## src/rtl/saw_voice_scheduler.sv

```systemverilog
// saw_voice_scheduler
// Shares one registered saw wavetable LUT across NUM_CH voices. Each sample
// tick starts a frame that visits every voice in turn: issue the LUT address
// from the pre-increment phase, wait one cycle for the LUT, then capture the
// result, scale it by the voice volume and strobe it out to the mixer.
module saw_voice_scheduler #(
   parameter int NUM_CH  = 4,
   parameter int PHASE_W = 24,
   parameter int CH_W    = 2
) (
   input  logic                      clk,
   input  logic                      reset_n,
   input  logic                      sample_tick,
   input  logic                      cfg_we,
   input  logic                      cfg_phase_rst,
   input  logic [CH_W-1:0]           cfg_ch,
   input  logic [PHASE_W-1:0]        cfg_incr,
   input  logic [7:0]                cfg_vol,
   input  logic                      cfg_enable,
   output logic [8:0]                lut_addr,
   input  logic signed [15:0]        lut_data,
   output logic                      out_valid,
   output logic [CH_W-1:0]           out_ch,
   output logic signed [15:0]        out_sample,
   output logic                      busy,
   output logic                      overrun,
   input  logic                      overrun_clr
);

   typedef enum logic [1:0] {
      IDLE,
      ISSUE,
      WAIT,
      CAPTURE
   } state_t;

   state_t              state;
   logic [CH_W-1:0]     ch;

   logic [PHASE_W-1:0]  phase [NUM_CH];
   logic [PHASE_W-1:0]  incr  [NUM_CH];
   logic [7:0]          vol   [NUM_CH];
   logic [NUM_CH-1:0]   en;

   logic                cfg_hit;
   logic signed [24:0]  prod;

   // Config target decode and volume scaling of the current LUT word
   always_comb begin
      cfg_hit = (int'(cfg_ch) < NUM_CH);
      prod    = $signed(lut_data) * $signed({1'b0, vol[ch]});
   end

   // Frame sequencer: walks voices through ISSUE -> WAIT -> CAPTURE
   always_ff @(posedge clk or negedge reset_n) begin
      if (!reset_n) begin
         state      <= IDLE;
         ch         <= '0;
         lut_addr   <= '0;
         out_valid  <= 1'b0;
         out_ch     <= '0;
         out_sample <= '0;
         busy       <= 1'b0;
      end else begin
         out_valid <= 1'b0;
         case (state)
            IDLE: begin
               if (sample_tick) begin
                  ch    <= '0;
                  busy  <= 1'b1;
                  state <= ISSUE;
               end
            end
            ISSUE: begin
               lut_addr <= phase[ch][PHASE_W-1 -: 9];
               state    <= WAIT;
            end
            WAIT: begin
               state <= CAPTURE;
            end
            CAPTURE: begin
               out_valid  <= 1'b1;
               out_ch     <= ch;
               out_sample <= en[ch] ? prod[23:8] : '0;
               if (ch == CH_W'(NUM_CH - 1)) begin
                  busy  <= 1'b0;
                  state <= IDLE;
               end else begin
                  ch    <= ch + 1'b1;
                  state <= ISSUE;
               end
            end
            default: begin
               busy  <= 1'b0;
               state <= IDLE;
            end
         endcase
      end
   end

   // Sticky overrun flag; a tick while busy takes priority over the clear
   always_ff @(posedge clk or negedge reset_n) begin
      if (!reset_n) begin
         overrun <= 1'b0;
      end else if (sample_tick && (state != IDLE)) begin
         overrun <= 1'b1;
      end else if (overrun_clr) begin
         overrun <= 1'b0;
      end
   end

   // Per-voice config and phase accumulators
   always_ff @(posedge clk or negedge reset_n) begin
      if (!reset_n) begin
         for (int unsigned i = 0; i < unsigned'(NUM_CH); i++) begin
            phase[i] <= '0;
            incr[i]  <= '0;
            vol[i]   <= '0;
         end
         en <= '0;
      end else begin
         if (cfg_we && cfg_hit) begin
            incr[cfg_ch] <= cfg_incr;
            vol[cfg_ch]  <= cfg_vol;
            en[cfg_ch]   <= cfg_enable;
         end
         if ((state == ISSUE) && en[ch]) begin
            phase[ch] <= phase[ch] + incr[ch];
         end
         // Placed last so a coincident phase reset overrides the ISSUE advance
         if (cfg_phase_rst && cfg_hit) begin
            phase[cfg_ch] <= '0;
         end
      end
   end

endmodule

```

## config.mk

```make
export PLATFORM = ihp-sg13g2
export DESIGN_NAME = saw_voice_scheduler
export DESIGN_NICKNAME = d
export VERILOG_FILES = /design/src/rtl/saw_voice_scheduler.sv
export SDC_FILE = /design/constraint.sdc
export NUM_CORES = 1
export LEC_CHECK = 0
export BUFFER_PORTS_ARGS = -buffer_cell sg13g2_buf_2
export CORE_ASPECT_RATIO = 0.8
export CORE_MARGIN = 25
export CORE_UTILIZATION = 50
export DETAILED_ROUTE_END_ITERATION = 10
export PLACE_DENSITY = 0.69
export SKIP_CTS_REPAIR_TIMING = 1
export SYNTH_ARGS = -nofsm -noshare
export SYNTH_HDL_FRONTEND = slang
export SYNTH_SLANG_ARGS = --single-unit
```

## constraint.sdc

```tcl
create_clock -name clk -period 10.95 [get_ports clk]
set_clock_uncertainty 0.05 [all_clocks]
set_input_delay 1.095 -clock clk [delete_from_list [all_inputs] [get_ports clk]]
set_output_delay 1.095 -clock clk [all_outputs]
set_load 0.005 [all_outputs]
```

# After elaboration in Yosys (flattened, before gate mapping)

Cells that the tools add are included.

Register bits after elaboration: 262
Input bits: 57
Output and inout bits: 30
Logic and storage cells: 91

$add $sub $neg: 2
$mul: 1
Magnitude comparators: 7
Eq/ne operators: 7
Mux-type cells: 38
Bitwise gates (word level): 4
Reductions and logical operators: 11

Operator list:

| kind                 | number |
|---|---|
| $bwmux W96           | 2 |
| $mux W96             | 2 |
| $mux W24             | 6 |
| $and A96 B96 Y96     | 1 |
| $bmux W24 S2         | 2 |
| $demux W24 S2        | 2 |
| $not A96 Y96         | 1 |
| $bwmux W32           | 1 |
| $add A24 B24 Y24     | 1 |
| $mul A16 B9 Y24      | 1 |
| $mux W8              | 3 |
| $bmux W8 S2          | 1 |
| $demux W8 S2         | 1 |
| $mux W16             | 1 |
| $mux W1              | 8 |
| $pmux W2 S4          | 1 |
| $eq A2 B2 Y1 const B | 3 |
| $ge A3 B3 Y1 const B | 2 |
| $lt A2 B3 Y1 const B | 2 |
| $lt A3 B1 Y1 const B | 2 |
| $mux W2              | 3 |
| $ne A2 B2 Y1 const B | 3 |
| $not A2 Y3           | 2 |
| $reduce_and A3 Y1    | 2 |
| 11 further kinds     | 17 |

# Longest topological paths before layout

Gate-level depths: netlist of the first run.

Word-level depth: 9
Depth in mapped cells: 28
Gate-level depth less buffers: 21

# Worst setup path before layout of the first run

Ideal clock, no wire load.

Path type: input -> register
Start point: input port lut_data[2]
End point: register out_sample[13]
Library setup time: 0.126 ns
Arrival: 3.934 ns
Required time: 10.774 ns
Slack: 6.839 ns
Stages: 24
Buffers on the path: 3
Cells stage by stage: buf_1 > nor2b_1 > a22oi_1 > buf_2 > xor2_1 > xnor2_1 > and2_1 > buf_2 > xnor2_1 > mux2_1 > nor4_1 > and2_1 > a221oi_1 > o21ai_1 > o21ai_1 > a221oi_1 > nor4_1 > nor4_2 > nand3_1 > mux2_1 > nand4_1 > xnor2_1 > nand3_1 > o21ai_1

Longest elaborated chain between the ends: 2

Ends and longest elaborated chain:

| what                 | line | source |
|---|---|---|
| start, declared      | 21   | `input logic signed [15:0] lut_data,` |
| $mul A16 B9 Y24      | 51   | `prod = $signed(lut_data) * $signed({1'b0, vol[ch]});` |
| $mux W16             | 84   | `out_sample <= en[ch] ? prod[23:8] : '0;` |
| end signal, assigned | 84   |  |
| end, declared        | 24   | `output logic signed [15:0] out_sample,` |

Every way passes these cells.
A chain may end at the register's enable or synchronous reset.

# Final worst setup path of the first run

Start point: register ch[0]
End point: register out_sample[13]

Longest elaborated chain between the ends: 6
Elaborated cells on any way between the ends: 8
Classes of those cells: 1 x mul; 6 x mux; 1 x bitwise

Ends and longest elaborated chain:

| what                                       | line | source |
|---|---|---|
| start, declared                            | 38   | `logic [CH_W-1:0] ch;` |
| start signal, assigned                     | 89   | `ch <= ch + 1'b1;` |
| $not A2 Y3 (not written as such)           | 51   |  |
| $bmux W8 S2                                | 51   |  |
| $mux W8 (not written as such) (2 in a row) | 51   |  |
| $mul A16 B9 Y24                            | 51   |  |
| $mux W16 (*)                               | 84   |  |

Every way passes the cells marked *; elsewhere a longest branch is shown, timed or not. The select of a mux whose other input is x is not followed.

==> results of run 1 <==
registers in the layout, summed over array words and instances, names as in the netlist, 2 cells and up:
| signal | flops |
|---|---|
| phase | 96 |
| en | 4 |
| incr | 96 |
| state | 2 |
| out_ch | 2 |
| lut_addr | 9 |
| ch | 2 |
| vol | 32 |
| out_sample | 16 |
metal layers:
layer	vias to the layer above	part of all wire
Metal2	7276	0.52
Metal5	-	0
Metal3	360	0.45
Metal1	7742	-
Metal4	0	0.027
cells in the final DEF, fill, tap and decap left out, drive strengths merged, types with 5 or more instances in the layout:
| cell type | netlist | layout |
|---|---|---|
| or3 | 5 | 5 |
| and3 | 9 | 9 |
| a21oi | 159 | 159 |
| and2 | 43 | 43 |
| dfrbpq | 262 | 262 |
| xnor2 | 158 | 158 |
| a21o | 40 | 40 |
| a22oi | 54 | 54 |
| nor4 | 9 | 9 |
| nor2 | 222 | 222 |
| o21ai | 135 | 135 |
| xor2 | 74 | 74 |
| nor2b | 19 | 19 |
| nand3 | 26 | 26 |
| mux2 | 160 | 160 |
| mux4 | 57 | 57 |
| nand2b | 27 | 27 |
| and4 | 11 | 11 |
| nand2 | 286 | 286 |
| inv | 49 | 50 |
| buf | 195 | 316 |
| nor3 | 40 | 40 |
| nand4 | 25 | 25 |
| a221oi | 20 | 20 |
| or2 | 32 | 32 |
Yosys cell counts:
library cell / number
nor4_2: 2
o21ai_1: 135
buf_8: 15
xnor2_1: 158
a21oi_2: 2
buf_4: 12
a221oi_1: 20
a22oi_1: 54
or4_1: 3
nor4_1: 7
a21oi_1: 157
inv_2: 1
nand3b_1: 3
dfrbpq_1: 262
mux2_1: 160
and3_1: 8
nor2_2: 1
or3_1: 5
xor2_1: 74
buf_2: 21
nor3_1: 39
inv_1: 48
buf_16: 2
mux4_1: 57
nor3_2: 1
nand2_1: 279
nor2b_1: 18
nand2b_1: 27
nand2_2: 7
a21o_1: 40
and2_1: 43
and4_1: 11
and3_2: 1
nand4_1: 25
nor2b_2: 1
buf_1: 145
nor2_1: 221
or2_1: 32
nand3_1: 26
worst max-delay path by stage:
stage           startpoint              to  depth (start not counted)
3_5_place_dp   lut_data[2]  out_sample[13]                         23
5_1_grt              ch[0]  out_sample[13]                         25
4_1_cts              ch[0]  out_sample[13]                         25
6_report             ch[0]  out_sample[13]                         25
2_1_floorplan  lut_data[2]  out_sample[13]                         24
3_3_place_gp   lut_data[2]  out_sample[13]                         23
metrics by stage:
| step | cell area [um2] | hold slack (ns) | utilization | worst slack [ns] | std cells |
|---|---|---|---|---|---|
| 2_1_floorplan | 33710 | 0.2199 | - | 6.839 | 2123 |
| 6_report | 36170 | 0.2362 | 0.5419 | 6.169 | 2245 |
| 3_5_place_dp | 33940 | 0.2318 | 0.5085 | 6.043 | 2195 |
| 3_3_place_gp | 33940 | 0.2263 | 0.5085 | 6.143 | 2195 |
| 4_1_cts | 36170 | 0.2353 | 0.5419 | 6.179 | 2245 |
| 5_1_grt | 36170 | 0.2443 | 0.5419 | 5.699 | 2245 |
worst min-delay path, delay by kind of cell (launching register included):
kind | cells | cell delay [ns]
AND/OR/NAND/NOR | 1 | 0.04
AO/OA/AOI/OAI | 1 | 0.04
flip-flops | 1 | 0.18
logic make-up after synthesis:
kind of cell | count (synthesis) | synth area share
muxes | 217 | 0.1506
buffers and inverters | 244 | 0.06320
xor gates and xnor gates | 232 | 0.09991
DFF | 262 | 0.3808
and+or+nand+nor | 760 | 0.1850
AOI/OAI and AO/OA | 408 | 0.1205
layout make-up:
class / count / area, um2 / area share
clock inverter: 1 / 7.258 / 0.0002007
sequential: 262 / 12840 / 0.3549
inverter: 49 / 268.5 / 0.007425
multi-input combinational: 1617 / 18740 / 0.5182
clock buffer: 49 / 2223 / 0.06145
timing repair buffer: 267 / 2094 / 0.05789
==> results_dict.tcl, run 1 <==
set metrics [dict create \
    cap_violations 0 \
    cp_slowest_cell "mux4_1" \
    start_util 0.5050 \
    synth_nets 2180 \
    tightest_slew_ns 0.5822 \
    die_x_um 340.3 \
    crit_top_cell "xnor2_1" \
    wl_metal4_um 1814 \
    place_congestion 0.4986 \
    synth_cells 2123 \
    route.detailed.drc 0 \
    yosysTopAreaCellShare 0.3808 \
    insertion_delay_ns 0.27 \
    layout-drive-gt1-share 0.06771 \
    postRouteAntennaNets 0 \
    reg2regPathDepth 25 \
    fillCellCount 3633 \
    fin_crit_ns 4.781 \
    mappedNetlistArea_um2 33710 \
    relSlewSlack 0.7678 \
    finalCritPeriodShare 0.4366 \
    hold_viol_final 0 \
    grt_pass1_wl_um 104400 \
    diodes 0 \
    dpl.hpwl_um 52530 \
    min_to "out_sample[3]" \
    yosysWarningCount 1 \
    grt.metal4_usage 0.0005272 \
    root_buffer "buf_16" \
    clk_pin_slew_ns 0.03 \
    route.metal3.wl_um 30090 \
    num_rows 61 \
    ctsHtreeMaxLevel 3 \
    drt-vias-per-instance 6.850 \
    reg2reg_to "out_sample[13]" \
    yosysTopAreaCell "dfrbpq_1" \
    cp.arrival_ns 4.86 \
    clock-sinks 262 \
    netlist_top_cells_area "dfrbpq_1, mux2_1, xnor2_1, mux4_1, nand2_1" \
    drv_fanout 0 \
    die-area_um2 96040 \
    nWellTaps 0 \
    drt_iter0_markers 879 \
    grt_setup_unrepaired "no" \
    core-area_um2 66740 \
    hold_class "flip-flop to flip-flop" \
    cts_tree "built" \
    nets 2296 \
    worstHoldStart "out_sample[3]" \
    fmax_mhz 209.2 \
    setup_viol 0 \
    metal3_usage 0.1463 \
    grt_util_metal2 0.2138 \
    cts_inserted_buffers 42 \
    die_h_um 282.2 \
    critPathMaxFanout 8 \
    path_class "flip-flop to flip-flop" \
    drt-total-wl_um 66410 \
    grt-ovfl-total 0 \
    cp_top_family "simple AND/OR/NAND/NOR gates" \
    ys_ff_latch 262 \
    slowest_delay_ns 0.32 \
    grt_max_degree 9 \
    avgSynthCellArea_um2 15.88 \
    portBuffers 86 \
    crit_buf_inv 4 \
    grt-busiest-layer "Metal2" \
    avgRoutedWirePerCell_um 29.58 \
    grt_pass1_vias 15535 \
    final.setup.tns_ns 0 \
    synth_cell_types 39 \
    wl_metal2_um 34500 \
    cp-end-kind "flip-flop" \
    vias 15378 \
    antenna_found_initial 1 \
    run_status "finished clean" \
    slew_violations 0 \
    hold_depth 2 \
    firstDrtPassIters 5 \
    track_usage 0.08852 \
    cts_buffer_depth 3 \
    startpoint_type "flip-flop" \
    cp.required_ns 11.03 \
    syn_to_final_growth_pct 7.305 \
    r2r_slack_ns 6.17 \
    r2r_start "ch[0]" \
    boundaryPins 87 \
    ys_seq_area_frac 0.3808 \
]
Power of run 1 is not shown: default switching activity piles up to over one toggle a cycle in this logic, so the estimate is an artifact.
==> run 2, diff against run 1 <==
PLACE_DENSITY = 0.72   (was 0.69)
clock period = 4.3 ns   (was 10.95 ns; I/O delays follow)
==> run 2 against run 1 <==
Fmax rose by 18%. Core utilization rose by 0.37 points. Largest cell class unchanged. Worst setup slack got worse by 5.9 ns. Sequential cell count did not move.
==> results_dict.tcl, run 2 (synthesized netlist as in run 1, its figures left out) <==
set metrics [dict create \
    run_status "finished clean" \
    slew_violations 0 \
    slowest_delay_ns 0.28 \
    diodes 0 \
    track_usage 0.08899 \
    nWellTaps 0 \
    num_rows 61 \
    hold_viol_final 0 \
    nets 2319 \
    place_congestion 0.4845 \
    clk_pin_slew_ns 0.02 \
    relSlewSlack 0.6896 \
    drt-total-wl_um 67730 \
    cts_buffer_depth 3 \
    route.detailed.drc 0 \
    cp.required_ns 4.38 \
    die-area_um2 96040 \
    fillCellCount 3580 \
    insertion_delay_ns 0.26 \
    start_util 0.5050 \
    layout_commonest_cell "nand2_1" \
    grt_pass1_wl_um 105400 \
    avgRoutedWirePerCell_um 29.86 \
    top_regs "incr x96, phase x96, vol x32" \
    layout-drive-gt1-share 0.07848 \
    cap_violations 0 \
    cp_slowest_cell "a221oi_1" \
    setup_viol 0 \
    final_cell_mix "nand2_1, dfrbpq_1, nor2_1" \
    finalCritPeriodShare 0.9445 \
    cts_inserted_buffers 42 \
    critPathMaxFanout 8 \
    crit_top_cell "o21ai_1" \
    ctsHtreeMaxLevel 3 \
    cp.arrival_ns 4.14 \
    path_class "flip-flop to flip-flop" \
    drt_iter0_markers 859 \
    dpl.hpwl_um 52810 \
    postRouteAntennaNets 0 \
    tightest_slew_ns 0.7782 \
    fin_crit_ns 4.061 \
    boundaryPins 87 \
    grt_max_degree 9 \
    grt-ovfl-total 0 \
    root_buffer "buf_16" \
    cts_tree "built" \
    cp-end-kind "flip-flop" \
    grt_setup_unrepaired "yes" \
    clock-sinks 262 \
    setup_slack_ns 0.2389 \
    hold_class "flip-flop to flip-flop" \
    fmax_mhz 246.2 \
    vias 15544 \
    pre_cts_ws_ns 0.07365 \
    path_cells "buf_8 -> mux4_1 -> buf_2 -> buf_1 -> nand2_1 -> o21ai_1 -> xor2_1 -> xnor2_1 -> a21o_1 -> a221oi_1 -> xor2_1 -> a21oi_1 -> o21ai_1 -> and3_1 -> o21ai_1 -> a221oi_1 -> nor4_1 -> nor4_2 -> nand3_1 -> mux2_1 -> nand4_1 -> xnor2_1 -> nand3_1 -> o21ai_1" \
    die_h_um 282.2 \
    drt-vias-per-instance 6.854 \
    portBuffers 86 \
    firstDrtPassIters 5 \
    grt_pass1_vias 15492 \
    syn_to_final_growth_pct 8.042 \
    die_x_um 340.3 \
    startpoint_type "flip-flop" \
    antenna_found_initial 0 \
    core-area_um2 66740 \
    drv_fanout 0 \
]
-- run 2: changes by cell type in the layout (fill, tap and decap cells not counted) --
cell / delta
nor3_2: +1
dfrbpq_1: -1
nor3_1: -1
buf_8: +2
dfrbpq_2: +1
buf_2: +21
inv_1: -1
inv_2: +1
-- run 2: path summary, 6_finish.rpt --
path / start / end / slack (ns) / cells after the start
min in group asynchronous: reset_n / incr[89] / 0.39 / 1
max reg2reg: ch[0] / out_sample[13] / 0.24 / 24
max: ch[0] / out_sample[13] / 0.24 / 24
min: out_sample[11] / out_sample[11] / 0.23 / 2
max in group asynchronous: reset_n / incr[2] / 2.75 / 5
min reg2reg: out_sample[11] / out_sample[11] / 0.23 / 2
-- run 2: area by class of cell --
type,instances,area [um2],share of cell area
clock buffer,49,2223,0.06103
clock inverter,1,7.258,0.0001993
timing repair buffer,290,2332,0.06402
multi-input combinational,1617,18750,0.5148
sequential,262,12840,0.3525
inverter,49,270.3,0.007424
-- run 2: stage by stage --
stage	hold WS (ns)	TNS (ns)	cell area [um2]	instances	utilization
2_1_floorplan	0.2199	0	33710	2123	-
3_3_place_gp	0.2257	0	34050	2203	0.5102
3_5_place_dp	0.2300	0	34050	2203	0.5102
4_1_cts	0.2371	0	36280	2253	0.5436
5_1_grt	0.2441	-0.1305	36420	2268	0.5457
6_report	0.2336	0	36420	2268	0.5457
-- run 2: metal layers --
layer / part of all wire / track usage / wire [um]
Metal4: 0.030 / 0.0008347 / 2042
Metal3: 0.44 / 0.1441 / 29930
Metal2: 0.53 / 0.2183 / 35660
Metal5: 0.0014 / 0 / 96
-- run 2: worst max-delay path, delay by kind of cell, from the launching register on --
family / cells / cell delay [ns]
DFF: 1 / 0.25
xor gates and xnor gates: 4 / 0.65
buffers and inverters: 3 / 0.41
muxes: 2 / 0.43
and+or+nand+nor: 7 / 0.99
AOI/OAI and AO/OA: 8 / 1.15
Power of run 2 is left out for the same reason.
==> run 3, diff against run 2 <==
ABC_AREA = 1   (was default)
CORE_ASPECT_RATIO = default   (was 0.8)
==> run 3 against run 2 <==
Worst setup slack better by 0.27 ns. Routed wire length is 8.0% lower. Register-to-register slack better by 0.27 ns. Via count increased by 1.1%. Die area is 6.2% lower. Count of clock-buffer cells in the layout unchanged. First-iteration DRC count is 5.9% higher. Critical path type unchanged. Highest routed layer unchanged.
==> results_dict.tcl, run 3 <==
set metrics [dict create \
    synth_nets 2369 \
    drt_iter0_markers 910 \
    grt_setup_unrepaired "no" \
    core-area_um2 61330 \
    finalCritPeriodShare 0.8812 \
    critPathMaxFanout 8 \
    antenna_found_initial 0 \
    hold_viol_final 0 \
    run_status "finished clean" \
    dpl.hpwl_um 49580 \
    route.detailed.drc 0 \
    ctsHtreeMaxLevel 3 \
    final_cell_mix "nand2_1, o21ai_1, dfrbpq_1" \
    grt_pass1_wl_um 98930 \
    num_rows 65 \
    slowest_delay_ns 0.28 \
    grt_pass1_vias 15610 \
    nWellTaps 0 \
    hold_class "flip-flop to flip-flop" \
    firstDrtPassIters 5 \
    drv_fanout 0 \
    fin_crit_ns 3.789 \
    die-area_um2 90120 \
    ys_seq_area_frac 0.4101 \
    fillCellCount 3433 \
    drt-vias-per-instance 6.285 \
    startpoint_type "flip-flop" \
    path_class "flip-flop to flip-flop" \
    start_util 0.5104 \
    drt-total-wl_um 62340 \
    track_usage 0.08952 \
    avgRoutedWirePerCell_um 24.94 \
    diodes 0 \
    root_buffer "buf_8" \
    place_congestion 0.4857 \
    crit_top_cell "nand3_1" \
    synth_cell_types 32 \
    avgSynthCellArea_um2 13.54 \
    wl_metal2_um 33540 \
    yosysTopAreaCellShare 0.4101 \
    synth_common_cells "nand2_1, o21ai_1, dfrbpq_1" \
    yosys.cell_count.top_type "nand2_1" \
    grt_max_degree 9 \
    clk_pin_slew_ns 0.03 \
    yosysTopAreaCell "dfrbpq_1" \
    fmax_mhz 263.9 \
    slew_violations 0 \
    cp_slowest_cell "dfrbpq_1" \
    cp.required_ns 4.44 \
    cp-end-kind "flip-flop" \
    layout_commonest_cell "nand2_1" \
    insertion_delay_ns 0.31 \
    final.setup.tns_ns 0 \
    yosysWarningCount 1 \
    cp.arrival_ns 3.92 \
    postRouteAntennaNets 0 \
    register_area_um2 12840 \
    syn_to_final_growth_pct 9.200 \
    tightest_slew_ns 0.4646 \
    vias 15713 \
    netlist_top_cells_area "dfrbpq_1, nand2_1, o21ai_1, xor2_1, nor2_1" \
    synth_cells 2312 \
    cts_buffer_depth 3 \
    multi_input_area_um2 16090 \
    boundaryPins 87 \
    cts_inserted_buffers 42 \
    ys_ff_latch 262 \
    die_x_um 300.2 \
    grt-ovfl-total 0 \
    final_area_um2 34180 \
    mappedNetlistArea_um2 31300 \
    route.metal3.wl_um 26320 \
    wl_metal4_um 2473 \
    cap_violations 0 \
    layout-drive-gt1-share 0.09560 \
    nets 2551 \
    clock-sinks 262 \
    portBuffers 86 \
    setup_viol 0 \
    die_h_um 300.2 \
    synthFlopType "dfrbpq_1" \
    relSlewSlack 0.8147 \
    postPlaceCellArea_um2 32150 \
    top_regs "incr x96, phase x96, vol x32" \
    cts_tree "built" \
]
## run 3: changes by cell type in the layout (fill, tap and decap cells not counted), moves of 75 or more
cell | previous run | this run
o21ai_1 | 135 | 295
xnor2_1 | 158 | 83
nand2_1 | 279 | 485
mux2_1 | 160 | 1
inv_1 | 47 | 189
nand3_1 | 26 | 106
## run 3: stage by stage
step	hold WS, ns	utilization	instances	setup WS, ns
2_1_floorplan	0.2155	-	2312	1.430
3_3_place_gp	0.2247	0.5242	2450	0.6979
3_5_place_dp	0.2299	0.5242	2450	0.5648
4_1_cts	0.2352	0.5573	2500	0.5478
5_1_grt	0.2301	0.5573	2500	0.1217
6_report	0.2352	0.5573	2500	0.5108
## run 3: routing by layer
metal | up-vias | share of wire | GRT usage
Metal2 | 7191 | 0.54 | 0.2309
Metal4 | 2 | 0.040 | 0.001239
Metal5 | - | 0.00013 | 0
Metal3 | 415 | 0.42 | 0.1357
Metal1 | 8105 | - | -
## run 3: final cells by class
| type | count | share of cell area |
|---|---|---|
| multi-input combinational | 1722 | 0.4708 |
| sequential | 262 | 0.3755 |
| timing repair buffer | 266 | 0.06110 |
| clock buffer | 49 | 0.05929 |
| inverter | 200 | 0.03307 |
| clock inverter | 1 | 0.0002123 |
## run 3: critical path: cells and delay by family (launching register included)
family,cells,cell delay (ns)
flip-flops,1,0.28
AO/OA/AOI/OAI,1,0.16
AND/OR/NAND/NOR,29,2.66
buffers and inverters,4,0.52
## run 3: final timing paths
check,cells after the start,startpoint,slack [ns],to
setup / recovery,34,ch[1],0.51,out_sample[13]
max in group asynchronous,6,reset_n,2.75,incr[1]
setup reg to reg,34,ch[1],0.51,out_sample[13]
hold reg to reg,2,overrun,0.24,overrun
min in group asynchronous,1,reset_n,0.29,incr[70]
hold / removal,2,overrun,0.24,overrun
## run 3: cells by family after synthesis
group                  after synthesis  share of synthesized area
multiplexers                         1                  0.0005797
buffers and inverters              328                    0.07583
AND/OR/NAND/NOR                    967                     0.2482
flip-flops                         262                     0.4101
AO/OA/AOI/OAI                      552                     0.1716
XOR/XNOR                           202                    0.09368
Power of run 3 is left out for the same reason.
